File: src/rtl/vga_timing_pkg.sv
// Shared VGA timing presets and the strobe bundle carried through the delay line.
package vga_timing_pkg;

  // 640x480 @ 60 Hz, negative sync polarity
  localparam int unsigned Vga640HActive = 640;
  localparam int unsigned Vga640HFp     = 16;
  localparam int unsigned Vga640HSync   = 96;
  localparam int unsigned Vga640HBp     = 48;
  localparam int unsigned Vga640VActive = 480;
  localparam int unsigned Vga640VFp     = 10;
  localparam int unsigned Vga640VSync   = 2;
  localparam int unsigned Vga640VBp     = 33;
  localparam bit          Vga640HsPol   = 1'b0;
  localparam bit          Vga640VsPol   = 1'b0;

  // 800x600 @ 60 Hz, positive sync polarity
  localparam int unsigned Vga800HActive = 800;
  localparam int unsigned Vga800HFp     = 40;
  localparam int unsigned Vga800HSync   = 128;
  localparam int unsigned Vga800HBp     = 88;
  localparam int unsigned Vga800VActive = 600;
  localparam int unsigned Vga800VFp     = 1;
  localparam int unsigned Vga800VSync   = 4;
  localparam int unsigned Vga800VBp     = 23;
  localparam bit          Vga800HsPol   = 1'b1;
  localparam bit          Vga800VsPol   = 1'b1;

  // Strobes that travel together so they stay aligned with the pixel pipeline
  typedef struct packed {
    logic frame_start;
    logic line_start;
    logic data_enable;
    logic vs;
    logic hs;
  } strobe_t;

  localparam int unsigned StrobeW = $bits(strobe_t);

  // Inactive bundle: no pulses, no data, syncs at their idle level
  function automatic strobe_t strobe_idle(bit hs_pol, bit vs_pol);
    strobe_t s;
    s    = '0;
    s.hs = ~hs_pol;
    s.vs = ~vs_pol;
    return s;
  endfunction

endpackage

File: src/rtl/vga_timing_gen_delay_line.sv
// WIDTH x DEPTH shift register with asynchronous reset to RESET_VAL in every stage.
module vga_delay_line
  import vga_timing_pkg::*;
#(
  parameter int unsigned        WIDTH     = StrobeW,
  parameter int unsigned        DEPTH     = 1,
  parameter logic [WIDTH-1:0]   RESET_VAL = '0
) (
  input  logic             clk_i,
  input  logic             rst_ni,
  input  logic [WIDTH-1:0] data_i,
  output logic [WIDTH-1:0] data_o
);

  logic [WIDTH-1:0] stage_q [DEPTH];
  logic [WIDTH-1:0] stage_d [DEPTH];

  // Next state: new sample enters stage 0, everything else moves one stage on
  always_comb begin
    stage_d[0] = data_i;
    for (int unsigned i = 1; i < DEPTH; i++) begin
      stage_d[i] = stage_q[i-1];
    end
  end

  // Stage registers
  always_ff @(posedge clk_i or negedge rst_ni) begin
    if (!rst_ni) begin
      for (int unsigned i = 0; i < DEPTH; i++) begin
        stage_q[i] <= RESET_VAL;
      end
    end else begin
      stage_q <= stage_d;
    end
  end

  assign data_o = stage_q[DEPTH-1];

endmodule

File: src/rtl/vga_timing_gen.sv
// Parametrised VGA timing generator: raw pixel counters plus delayed sync/DE/start strobes.
module vga_timing_gen
  import vga_timing_pkg::*;
#(
  parameter int unsigned H_ACTIVE = 640,
  parameter int unsigned H_FP     = 16,
  parameter int unsigned H_SYNC   = 96,
  parameter int unsigned H_BP     = 48,
  parameter int unsigned V_ACTIVE = 480,
  parameter int unsigned V_FP     = 10,
  parameter int unsigned V_SYNC   = 2,
  parameter int unsigned V_BP     = 33,
  parameter bit          HS_POL   = 1'b0,
  parameter bit          VS_POL   = 1'b0,
  parameter int unsigned PIPE_DLY = 1,
  parameter int unsigned CNT_W    = 11
) (
  input  logic             vga_clk,
  input  logic             rst_n,
  input  logic             enable,
  output logic [CNT_W-1:0] x_pixel,
  output logic [CNT_W-1:0] y_pixel,
  output logic             VGAHS,
  output logic             VGAVS,
  output logic             data_enable,
  output logic             line_start,
  output logic             frame_start
);

  localparam int unsigned HTotal   = H_ACTIVE + H_FP + H_SYNC + H_BP;
  localparam int unsigned VTotal   = V_ACTIVE + V_FP + V_SYNC + V_BP;
  localparam int unsigned MaxTotal = (HTotal > VTotal) ? HTotal : VTotal;

  localparam logic [CNT_W-1:0] HLast      = CNT_W'(HTotal - 1);
  localparam logic [CNT_W-1:0] VLast      = CNT_W'(VTotal - 1);
  localparam logic [CNT_W-1:0] HActiveC   = CNT_W'(H_ACTIVE);
  localparam logic [CNT_W-1:0] VActiveC   = CNT_W'(V_ACTIVE);
  localparam logic [CNT_W-1:0] HSyncStart = CNT_W'(H_ACTIVE + H_FP);
  localparam logic [CNT_W-1:0] HSyncEnd   = CNT_W'(H_ACTIVE + H_FP + H_SYNC);
  localparam logic [CNT_W-1:0] VSyncStart = CNT_W'(V_ACTIVE + V_FP);
  localparam logic [CNT_W-1:0] VSyncEnd   = CNT_W'(V_ACTIVE + V_FP + V_SYNC);

  localparam strobe_t StrobeIdle = strobe_idle(HS_POL, VS_POL);

  // Parameter sanity checks at elaboration
  if ((64'd1 << CNT_W) <= 64'(MaxTotal - 1)) begin : g_chk_cnt_w
    $error("CNT_W too narrow for max(H_TOTAL, V_TOTAL) - 1");
  end
  if (PIPE_DLY < 1) begin : g_chk_dly
    $error("PIPE_DLY must be at least 1");
  end
  if (H_FP < 1 || H_SYNC < 1 || H_BP < 1 || V_FP < 1 || V_SYNC < 1 || V_BP < 1)
  begin : g_chk_porch
    $error("porch and sync widths must be at least 1");
  end

  logic [CNT_W-1:0] x_q, x_d;
  logic [CNT_W-1:0] y_q, y_d;
  strobe_t          strobe0;
  strobe_t          strobe_dly;

  // Raster counters: park at origin when disabled, wrap x then y at the totals
  always_comb begin
    x_d = x_q;
    y_d = y_q;
    if (!enable) begin
      x_d = '0;
      y_d = '0;
    end else if (x_q == HLast) begin
      x_d = '0;
      y_d = (y_q == VLast) ? '0 : y_q + CNT_W'(1);
    end else begin
      x_d = x_q + CNT_W'(1);
    end
  end

  // Counter registers
  always_ff @(posedge vga_clk or negedge rst_n) begin
    if (!rst_n) begin
      x_q <= '0;
      y_q <= '0;
    end else begin
      x_q <= x_d;
      y_q <= y_d;
    end
  end

  // Stage-0 strobes decoded from the current counters; forced idle while disabled
  always_comb begin
    strobe0 = StrobeIdle;
    if (enable) begin
      strobe0.data_enable = (x_q < HActiveC) && (y_q < VActiveC);
      strobe0.line_start  = (x_q == '0);
      strobe0.frame_start = (x_q == '0) && (y_q == '0);
      strobe0.hs = ((x_q >= HSyncStart) && (x_q < HSyncEnd)) ? HS_POL : ~HS_POL;
      strobe0.vs = ((y_q >= VSyncStart) && (y_q < VSyncEnd)) ? VS_POL : ~VS_POL;
    end
  end

  vga_delay_line #(
    .WIDTH    (StrobeW),
    .DEPTH    (PIPE_DLY),
    .RESET_VAL(StrobeIdle)
  ) u_delay_line (
    .clk_i (vga_clk),
    .rst_ni(rst_n),
    .data_i(strobe0),
    .data_o(strobe_dly)
  );

  assign x_pixel     = x_q;
  assign y_pixel     = y_q;
  assign VGAHS       = strobe_dly.hs;
  assign VGAVS       = strobe_dly.vs;
  assign data_enable = strobe_dly.data_enable;
  assign line_start  = strobe_dly.line_start;
  assign frame_start = strobe_dly.frame_start;

endmodule

File: config.mk
export PLATFORM = ihp-sg13g2
export DESIGN_NAME = vga_timing_gen
export DESIGN_NICKNAME = d
export VERILOG_FILES = /design/src/rtl/vga_timing_pkg.sv /design/src/rtl/vga_timing_gen_delay_line.sv /design/src/rtl/vga_timing_gen.sv
export SDC_FILE = /design/constraint.sdc
export NUM_CORES = 1
export LEC_CHECK = 0
export ABC_AREA = 0
export BUFFER_PORTS_ARGS = -buffer_cell sg13g2_buf_2
export CAP_MARGIN = 20
export CELL_PAD_IN_SITES_DETAIL_PLACEMENT = 1
export CELL_PAD_IN_SITES_GLOBAL_PLACEMENT = 2
export CORE_AREA = 18 18 105 108
export CTS_CLUSTER_SIZE = 5
export DETAILED_ROUTE_END_ITERATION = 12
export DIE_AREA = 0 0 123 126
export PLACE_DENSITY = 0.81
export SYNTH_ARGS = -nofsm -noshare
export SYNTH_HDL_FRONTEND = slang
export SYNTH_SLANG_ARGS = --single-unit
export TNS_END_PERCENT = 5
File: constraint.sdc
create_clock -name vga_clk -period 1.5 [get_ports vga_clk]
set_input_delay 0.075 -clock vga_clk [delete_from_list [all_inputs] [get_ports vga_clk]]
set_output_delay 0.075 -clock vga_clk [all_outputs]
set_load 0.01 [all_outputs]
==> flow_metrics.env, run 1 <==
export IMPL_antennaDiodeCount=0
export IMPL_cp_cell_sequence="and4_2 -> nand4_1 -> buf_1 -> nor4_1 -> mux2_1"
export IMPL_gp_congestion=0.4956
export IMPL_setup_tns_ps=0
export IMPL_num_nets_final=199
export IMPL_nWellTaps=0
export IMPL_synth_largest_area_cell="dfrbpq_1"
export IMPL_ctsLongestPathBuffers=2
export IMPL_drive_above_1_share_pct=19.49
export IMPL_grt_antenna_before_repair=0
export IMPL_clk_latency_ps=200
export IMPL_required_ps=1580
export IMPL_num_io_pins=30
export IMPL_maxCapViolCount=0
export IMPL_min_period_ps=1341
export IMPL_max_freq_mhz=745.8
export IMPL_drc=0
export IMPL_critPathTopFamily="simple AND/OR/NAND/NOR gates"
export IMPL_cts_max_level=2
export IMPL_dr_pass1_iters=4
export IMPL_ys_types=27
export IMPL_wire_per_inst_um=29.37
export IMPL_p_leak_uw=0.2778
export IMPL_cts_setup_buffers=0
export IMPL_synth_area_mux_share_pct=2.780
export IMPL_dp_hpwl_um=4478
export IMPL_syn_mean_instance_area_um2=16.95
export IMPL_path_class="reg2reg"
export IMPL_layout_commonest_cell="buf_2"
export IMPL_synth_comb_area_leader="simple AND/OR/NAND/NOR gates"
export IMPL_endpoint_kind="flip-flop"
export IMPL_period_share_pct=89.39
export IMPL_setup_viol=0
export IMPL_syn2layout_area_growth_pct=13.55
export IMPL_vias=1277
export IMPL_clock_sinks=27
export IMPL_postCtsHoldBufs=0
export IMPL_slew_headroom_pct=87.16
export IMPL_coreArea_um2=7512
export IMPL_synth_simple_area_share_pct=32.11
export IMPL_layout_common_cells="buf_2, dfrbpq_1, nor2_1, nand4_1, buf_1"
export IMPL_synth_top_cell_area_share_pct=50.66
export IMPL_numCtsBuffers=5
export IMPL_arrival_ps=1420
export IMPL_cts_tree="built"
export IMPL_rsz0062_at_grt="false"
export IMPL_filler_cell_count=539
export IMPL_seq_area_frac_synth_pct=50.66
export IMPL_tightest_slew_ps=322.0
export IMPL_powerDensity_nw_per_um2=447.0
export IMPL_status="finished, final reports clean"
export IMPL_ys_warn_count=1
export IMPL_num_rows=23
export IMPL_drt_initial_drc_count=48
export IMPL_critPathLaunchType="flip-flop"
export IMPL_grt_pass1_vias=1358
export IMPL_grt_ovfl_total=0
export IMPL_io_buffers=29
export IMPL_path_buf_inv=1
export IMPL_initial_core_util_pct=34.76
export IMPL_cts_clk_slew_worst_paths_ps=50
export IMPL_ys_ff_latch=27
export IMPL_syn_area_um2=2611
export IMPL_cp_max_fo=8
export IMPL_synth_nets=157
export IMPL_power_uw=1325
export IMPL_ir_worst_vdd_uv=1412
export IMPL_synth_compound_area_share_pct=4.170
export IMPL_grt_start_max_net_pins=9
export IMPL_finClkSkew_ps=8.331
export IMPL_critPathMaxStageDelay_ps=270
export IMPL_finalHoldViolCount=0
export IMPL_synthesis_instances=154
export IMPL_yosys_top_cells_area="dfrbpq_1, nand4_1, nor2_1"
export IMPL_cts_resized=0
export IMPL_hold_class="in2async"
export IMPL_vias_per_cell=6.549
export IMPL_slew_viol_final=0
export IMPL_fanout_violations=0
export IMPL_die_area_um2=15500
export IMPL_clk_root_buffer_cell="buf_4"
export IMPL_chipWidth_um=123
export IMPL_antenna_left=0
export IMPL_wl_um=5727
export IMPL_grtUsageTotal_pct=5.253
export IMPL_cpMaxStageDelayCell="dfrbpq_1"
export IMPL_grt_pass1_wl_um=9136
export IMPL_die_y_um=126
export IMPL_synth_xor_xnor_area_share_pct=4.448
through the flow:
step / cells / util, % / instance area [um2] / setup WS (ps) / hold WS, ps
floorplan: 154 / - / 2611 / 312.1 / 172.0
global placement: 189 / 38.41 / 2885 / 216.1 / 305.6
detailed placement: 189 / 38.41 / 2885 / 157.1 / 307.5
CTS: 195 / 39.44 / 2963 / 137.6 / 111.9
global route: 195 / 39.47 / 2965 / 16.05 / 113.5
finish: 195 / 39.47 / 2965 / 159.1 / 113.2
path summary, 6_finish.rpt:
path	slack (ps)	startpoint	cells after the start	endpoint
hold / removal	110	rst_n	1	x_pixel[7]$_DFF_PN0_
min in group vga_clk	140	enable	3	x_pixel[10]$_DFF_PN0_
hold reg to reg	360	x_pixel[0]$_DFF_PN0_	1	x_pixel[0]$_DFF_PN0_
setup reg to reg	160	x_pixel[0]$_DFF_PN0_	5	y_pixel[10]$_DFFE_PN0P_
max in group asynchronous	900	rst_n	3	y_pixel[7]$_DFFE_PN0P_
setup / recovery	160	x_pixel[0]$_DFF_PN0_	5	y_pixel[10]$_DFFE_PN0P_
where the power goes:
part / internal [uW] / switching (uW)
clock: 126 / 158
sequential: 983 / 7.75
combinational: 18.6 / 32.1
metal layers:
layer | global-route usage [%] | routed length [um]
Metal2 | 14.41 | 3218
Metal3 | 7.507 | 2349
Metal4 | 0.09236 | 159
Metal5 | 0 | 0
worst reg2reg max path, stage delays in order, from the launching register on:
cell	delay, ps
dfrbpq_1	270
and4_2	270
nand4_1	120
buf_1	170
nor4_1	190
mux2_1	200
kinds of logic (layout without fill, tap and decap cells):
| kind of cell | after synthesis | in the layout |
|---|---|---|
| buffers and inverters | 19 | 60 |
| multiplexers | 4 | 4 |
| XOR/XNOR | 8 | 8 |
| AND/OR/NAND/NOR | 84 | 84 |
| flip-flops | 27 | 27 |
| AO/OA/AOI/OAI | 12 | 12 |
flip-flops by register name (all words and copies together) (netlist names):
name                 count
u_delay_line.data_o      5
y_pixel                 11
x_pixel                 11
Yosys cell counts (all sizes together):
cell type / number
xor2: 4
nor2: 20
buf: 9
inv: 10
nand3: 9
nor3: 6
and2: 6
and3: 1
nand2b: 1
nand3b: 3
mux2: 4
nand4: 15
and4: 6
nand2: 6
nor4: 7
xnor2: 4
dfrbpq: 27
nor2b: 1
or2: 1
a21oi: 5
o21ai: 7
or3: 2
cell type report:
type / instances / area [um2] / area share, %
multi-input combinational: 108 / 1138 / 38.37
timing repair buffer: 44 / 372.0 / 12.55
inverter: 10 / 54.43 / 1.836
clock buffer: 5 / 72.58 / 2.448
sequential: 27 / 1323 / 44.61
clock inverter: 1 / 5.443 / 0.1836
Power figures use the tool's default switching activity.
==> inputs of run 2 (changes only) <==
--- a/config.mk
+++ b/config.mk
@@ -15,6 +15,7 @@
 export DETAILED_ROUTE_END_ITERATION = 12
 export DIE_AREA = 0 0 123 126
 export PLACE_DENSITY = 0.81
+export RECOVER_POWER = 50
 export SYNTH_ARGS = -nofsm -noshare
 export SYNTH_HDL_FRONTEND = slang
 export SYNTH_SLANG_ARGS = --single-unit
==> run 2 against run 1 <==
Sequential power hardly changed. First-iteration DRC count down 2.1%. Clock power about the same. Wire length decreased by 0.58%. Core utilization decreased by 0.34 points. Clock skew hardly changed. Total power down 0.27%. Largest power group unchanged. Combinational power decreased by 5.1%.
==> flow_metrics.env, run 2 (synthesis gave the netlist of run 1 again) <==
export IMPL_finClkSkew_ps=8.308
export IMPL_arrival_ps=1410
export IMPL_numCtsBuffers=5
export IMPL_clk_root_buffer_cell="buf_4"
export IMPL_ctsLongestPathBuffers=2
export IMPL_vias=1278
export IMPL_cts_resized=0
export IMPL_tightest_slew_ps=323.4
export IMPL_endpoint_kind="flip-flop"
export IMPL_drive_above_1_share_pct=12.31
export IMPL_preCtsSetupSlack_ps=157.1
export IMPL_dp_hpwl_um=4478
export IMPL_critPathLaunchType="flip-flop"
export IMPL_antennaDiodeCount=0
export IMPL_die_area_um2=15500
export IMPL_fin_util_pct=39.13
export IMPL_grt_start_max_net_pins=9
export IMPL_drt_initial_drc_count=47
export IMPL_layout_common_cells="buf_1, dfrbpq_1, nor2_1, nand4_1, buf_2"
export IMPL_p_leak_uw=0.2771
export IMPL_path_class="reg2reg"
export IMPL_cts_clk_slew_worst_paths_ps=50
export IMPL_clock_sinks=27
export IMPL_cts_setup_buffers=0
export IMPL_antenna_left=0
export IMPL_period_share_pct=89.04
export IMPL_drc=0
export IMPL_gp_congestion=0.4956
export IMPL_filler_cell_count=544
export IMPL_num_io_pins=30
export IMPL_grt_pass1_wl_um=9136
export IMPL_setup_tns_ps=0
export IMPL_postCtsHoldBufs=0
export IMPL_initial_core_util_pct=34.76
export IMPL_grt_ovfl_total=0
export IMPL_layout_commonest_cell="buf_1"
export IMPL_rsz0062_at_grt="false"
export IMPL_grt_antenna_before_repair=0
export IMPL_cp_max_fo=8
export IMPL_max_freq_mhz=748.7
export IMPL_ir_worst_vdd_uv=1413
export IMPL_finalHoldViolCount=0
export IMPL_nWellTaps=0
export IMPL_wire_per_inst_um=29.20
export IMPL_whs_ps=167.2
export IMPL_powerDensity_nw_per_um2=449.7
export IMPL_slew_headroom_pct=87.10
export IMPL_metal4WireLength_um=122
export IMPL_power_uw=1322
export IMPL_status="finished, final reports clean"
export IMPL_clk_latency_ps=200
export IMPL_seqCellArea_um2=1323
export IMPL_grtUsageTotal_pct=5.253
export IMPL_metal2_length_um=3222
export IMPL_die_y_um=126
export IMPL_min_period_ps=1336
export IMPL_multi_input_area_um2=1138
export IMPL_maxCapViolCount=0
export IMPL_cts_tree="built"
export IMPL_wl_um=5694
export IMPL_coreArea_um2=7512
export IMPL_cts_max_level=2
export IMPL_wl_metal3_um=2350
export IMPL_setup_viol=0
export IMPL_num_rows=23
export IMPL_io_buffers=29
export IMPL_syn2layout_area_growth_pct=12.58
export IMPL_num_nets_final=199
export IMPL_chipWidth_um=123
export IMPL_fin_ws_ps=164.4
export IMPL_fanout_violations=0
export IMPL_required_ps=1580
export IMPL_slew_viol_final=0
export IMPL_dr_pass1_iters=4
export IMPL_grt_pass1_vias=1358
export IMPL_vias_per_cell=6.554
export IMPL_hold_class="in2reg"
## run 2: changes by cell type in the layout (fill, tap and decap cells not counted)
| cell | delta |
|---|---|
| buf_1 | +14 |
| buf_2 | -14 |
## run 2: path summary, 6_finish.rpt
kind	endpoint	start	depth (start not counted)	slack (ps)
min	x_pixel[10]$_DFF_PN0_	enable	3	170
max	y_pixel[10]$_DFFE_PN0P_	x_pixel[0]$_DFF_PN0_	5	160
min in group asynchronous	x_pixel[7]$_DFF_PN0_	rst_n	1	190
max in group asynchronous	y_pixel[7]$_DFFE_PN0P_	rst_n	3	830
min reg2reg	x_pixel[0]$_DFF_PN0_	x_pixel[0]$_DFF_PN0_	1	350
max reg2reg	y_pixel[10]$_DFFE_PN0P_	x_pixel[0]$_DFF_PN0_	5	160
## run 2: report_power, final
part / switching [uW] / internal [uW] / total [uW]
clock network: 157 / 126 / 283
registers: 7.51 / 983 / 991
logic: 31.8 / 16.3 / 48.1
total: 196 / 1130 / 1320
## run 2: worst max-delay path, stage by stage, from the launching register on
cell and delay, ps:
dfrbpq_1 260, and4_2 270, nand4_1 120, buf_1 170, nor4_1 190, mux2_1 200
## run 2: routing by layer
metal | part of all wire, % | vias to the layer above | GRT usage [%]
Metal1 | - | 651 | -
Metal2 | 57 | 603 | 14.41
Metal3 | 41 | 24 | 7.507
Metal4 | 2.1 | 0 | 0.09236
Metal5 | 0 | - | 0
## run 2: metrics by stage
step	cell area [um2]	std cells
floorplan	2611	154
global placement	2885	189
detailed placement	2885	189
CTS	2963	195
global route	2939	195
finish	2939	195
## run 2: area by class of cell
type                    instances  share of cell area [%]
repair buffers                 44                   11.79
clock inverters                 1                  0.1852
inverters                      10                   1.852
multi-input cells             108                   38.70
flip-flops and latches         27                   45.00
clock buffers                   5                   2.469
==> inputs of run 3 (changes only) <==
--- a/config.mk
+++ b/config.mk
@@ -10,10 +10,10 @@
 export CAP_MARGIN = 20
 export CELL_PAD_IN_SITES_DETAIL_PLACEMENT = 1
 export CELL_PAD_IN_SITES_GLOBAL_PLACEMENT = 2
-export CORE_AREA = 18 18 105 108
+export CORE_AREA = 25 25 112 115
 export CTS_CLUSTER_SIZE = 5
 export DETAILED_ROUTE_END_ITERATION = 12
-export DIE_AREA = 0 0 123 126
+export DIE_AREA = 0 0 137 140
 export PLACE_DENSITY = 0.81
 export RECOVER_POWER = 50
 export SYNTH_ARGS = -nofsm -noshare
==> run 3 against run 2 <==
Sequential cell count is the same. Count of clock-buffer cells in the layout unchanged. Setup slack better by 61 ps. Largest power group unchanged.
==> flow_metrics.env, run 3 (synthesis gave the netlist of run 1 again) <==
export IMPL_status="finished, final reports clean"
export IMPL_stdcell_count=194
export IMPL_vias=1232
export IMPL_cts_clk_slew_worst_paths_ps=50
export IMPL_grt_pass1_vias=1324
export IMPL_powerDensity_nw_per_um2=447.3
export IMPL_clk_root_buffer_cell="buf_4"
export IMPL_gp_congestion=0.4835
export IMPL_setup_tns_ps=0
export IMPL_fanout_violations=0
export IMPL_num_rows=23
export IMPL_rsz0062_at_grt="false"
export IMPL_syn2layout_area_growth_pct=12.37
export IMPL_metal2_length_um=3328
export IMPL_cp_max_fo=7
export IMPL_cts_setup_buffers=0
export IMPL_ir_worst_vdd_uv=3299
export IMPL_grt_antenna_before_repair=0
export IMPL_wl_metal3_um=2309
export IMPL_initial_core_util_pct=34.76
export IMPL_fin_util_pct=39.06
export IMPL_slew_viol_final=0
export IMPL_setup_viol=0
export IMPL_finalHoldViolCount=0
export IMPL_endpoint_kind="flip-flop"
export IMPL_filler_cell_count=540
export IMPL_power_uw=1312
export IMPL_maxCapViolCount=0
export IMPL_clk_latency_ps=200
export IMPL_finClkSkew_ps=5.829
export IMPL_drive_above_1_share_pct=12.89
export IMPL_p_comb_share_pct=3.7
export IMPL_grt_ovfl_total=0
export IMPL_chipWidth_um=137
export IMPL_path_class="reg2reg"
export IMPL_max_freq_mhz=784.4
export IMPL_grt_start_max_net_pins=9
export IMPL_internal_power_uw=1126
export IMPL_numCtsBuffers=5
export IMPL_wl_um=5673
export IMPL_die_area_um2=19180
export IMPL_antennaDiodeCount=0
export IMPL_dp_cells=188
export IMPL_seqCellArea_um2=1323
export IMPL_arrival_ps=1340
export IMPL_power_switching_uw=186.3
export IMPL_dr_pass1_iters=4
export IMPL_cts_resized=0
export IMPL_cts_tree="built"
export IMPL_grt_pass1_wl_um=8985
export IMPL_min_period_ps=1275
export IMPL_cts_max_level=2
export IMPL_period_share_pct=84.99
export IMPL_num_nets_final=198
export IMPL_p_leak_uw=0.2794
export IMPL_vias_per_cell=6.351
export IMPL_power_frac_clock_pct=20.8
export IMPL_hold_class="in2async"
export IMPL_drc=0
export IMPL_slew_headroom_pct=87.85
export IMPL_layout_common_cells="dfrbpq_1, buf_1, nor2_1, buf_2, nand4_1"
export IMPL_ctsLongestPathBuffers=2
export IMPL_critPathLaunchType="flip-flop"
export IMPL_wire_per_inst_um=29.24
export IMPL_die_y_um=140
export IMPL_power_frac_seq_pct=75.6
export IMPL_io_buffers=29
export IMPL_num_io_pins=30
export IMPL_coreArea_um2=7512
export IMPL_nWellTaps=0
export IMPL_multi_input_area_um2=1136
export IMPL_metal4WireLength_um=36
export IMPL_switching_share_pct=14.19
export IMPL_dp_hpwl_um=4492
export IMPL_grtUsageTotal_pct=4.144
export IMPL_antenna_left=0
export IMPL_postCtsHoldBufs=0
export IMPL_tightest_slew_ps=304.8
export IMPL_drt_initial_drc_count=85
export IMPL_layout_commonest_cell="dfrbpq_1"
export IMPL_clock_sinks=27
export IMPL_required_ps=1570
==> run 3: cell types whose count changed in the layout (fill, tap and decap cells not counted), sizes merged <==
cell  before  now
buf       49   48
==> run 3: power groups by stage <==
stage / logic [uW] / clock network (uW) / registers [uW]
after floorplan: 17.8 / 0 / 1010
after global placement: 51.0 / 0 / 1000
after detailed placement: 53.0 / 0 / 1010
after CTS: 53.3 / 285 / 991
after global routing: 55.8 / 312 / 991
final: 48.4 / 272 / 991
==> run 3: routing by layer <==
| metal | share of wire, % | GRT usage [%] | vias up |
|---|---|---|---|
| Metal1 | - | - | 643 |
| Metal2 | 59 | 11.40 | 583 |
| Metal3 | 41 | 5.879 | 6 |
| Metal4 | 0.63 | 0 | 0 |
| Metal5 | 0 | 0 | - |
==> run 3: worst paths after layout <==
check | from | endpoint | slack, ps | depth (start not counted)
min | rst_n | x_pixel[10]$_DFF_PN0_ | 140 | 1
max in group asynchronous | rst_n | u_delay_line.data_o[1]$_DFF_PN1_ | 780 | 3
max reg2reg | x_pixel[0]$_DFF_PN0_ | y_pixel[4]$_DFFE_PN0P_ | 230 | 5
min reg2reg | x_pixel[0]$_DFF_PN0_ | x_pixel[0]$_DFF_PN0_ | 350 | 1
min in group vga_clk | enable | y_pixel[5]$_DFFE_PN0P_ | 140 | 3
max | x_pixel[0]$_DFF_PN0_ | y_pixel[4]$_DFFE_PN0P_ | 230 | 5
==> run 3: cell type report <==
| class | instances | area share (%) |
|---|---|---|
| Timing Repair Buffer | 43 | 11.69 |
| Inverter | 10 | 1.855 |
| Sequential cell | 27 | 45.08 |
| Clock buffer | 5 | 2.474 |
| Multi-Input combinational cell | 108 | 38.71 |
| Clock inverter | 1 | 0.1855 |
==> run 3: metrics by stage <==
step	setup slack, ps	cell area [um2]	hold WS, ps
finish	225.1	2934	142.1
global route	146.5	2934	142.2
CTS	229.2	2963	88.02
detailed placement	256.2	2885	295.2
global placement	304.3	2885	297.1
floorplan	312.1	2611	172.0
==> run 3: critical path, stage by stage (launching register included) <==
cell      delay (ps)
dfrbpq_1         260
and4_1           210
buf_1            150
and4_1           290
nand3b_1         140
a21oi_1          100
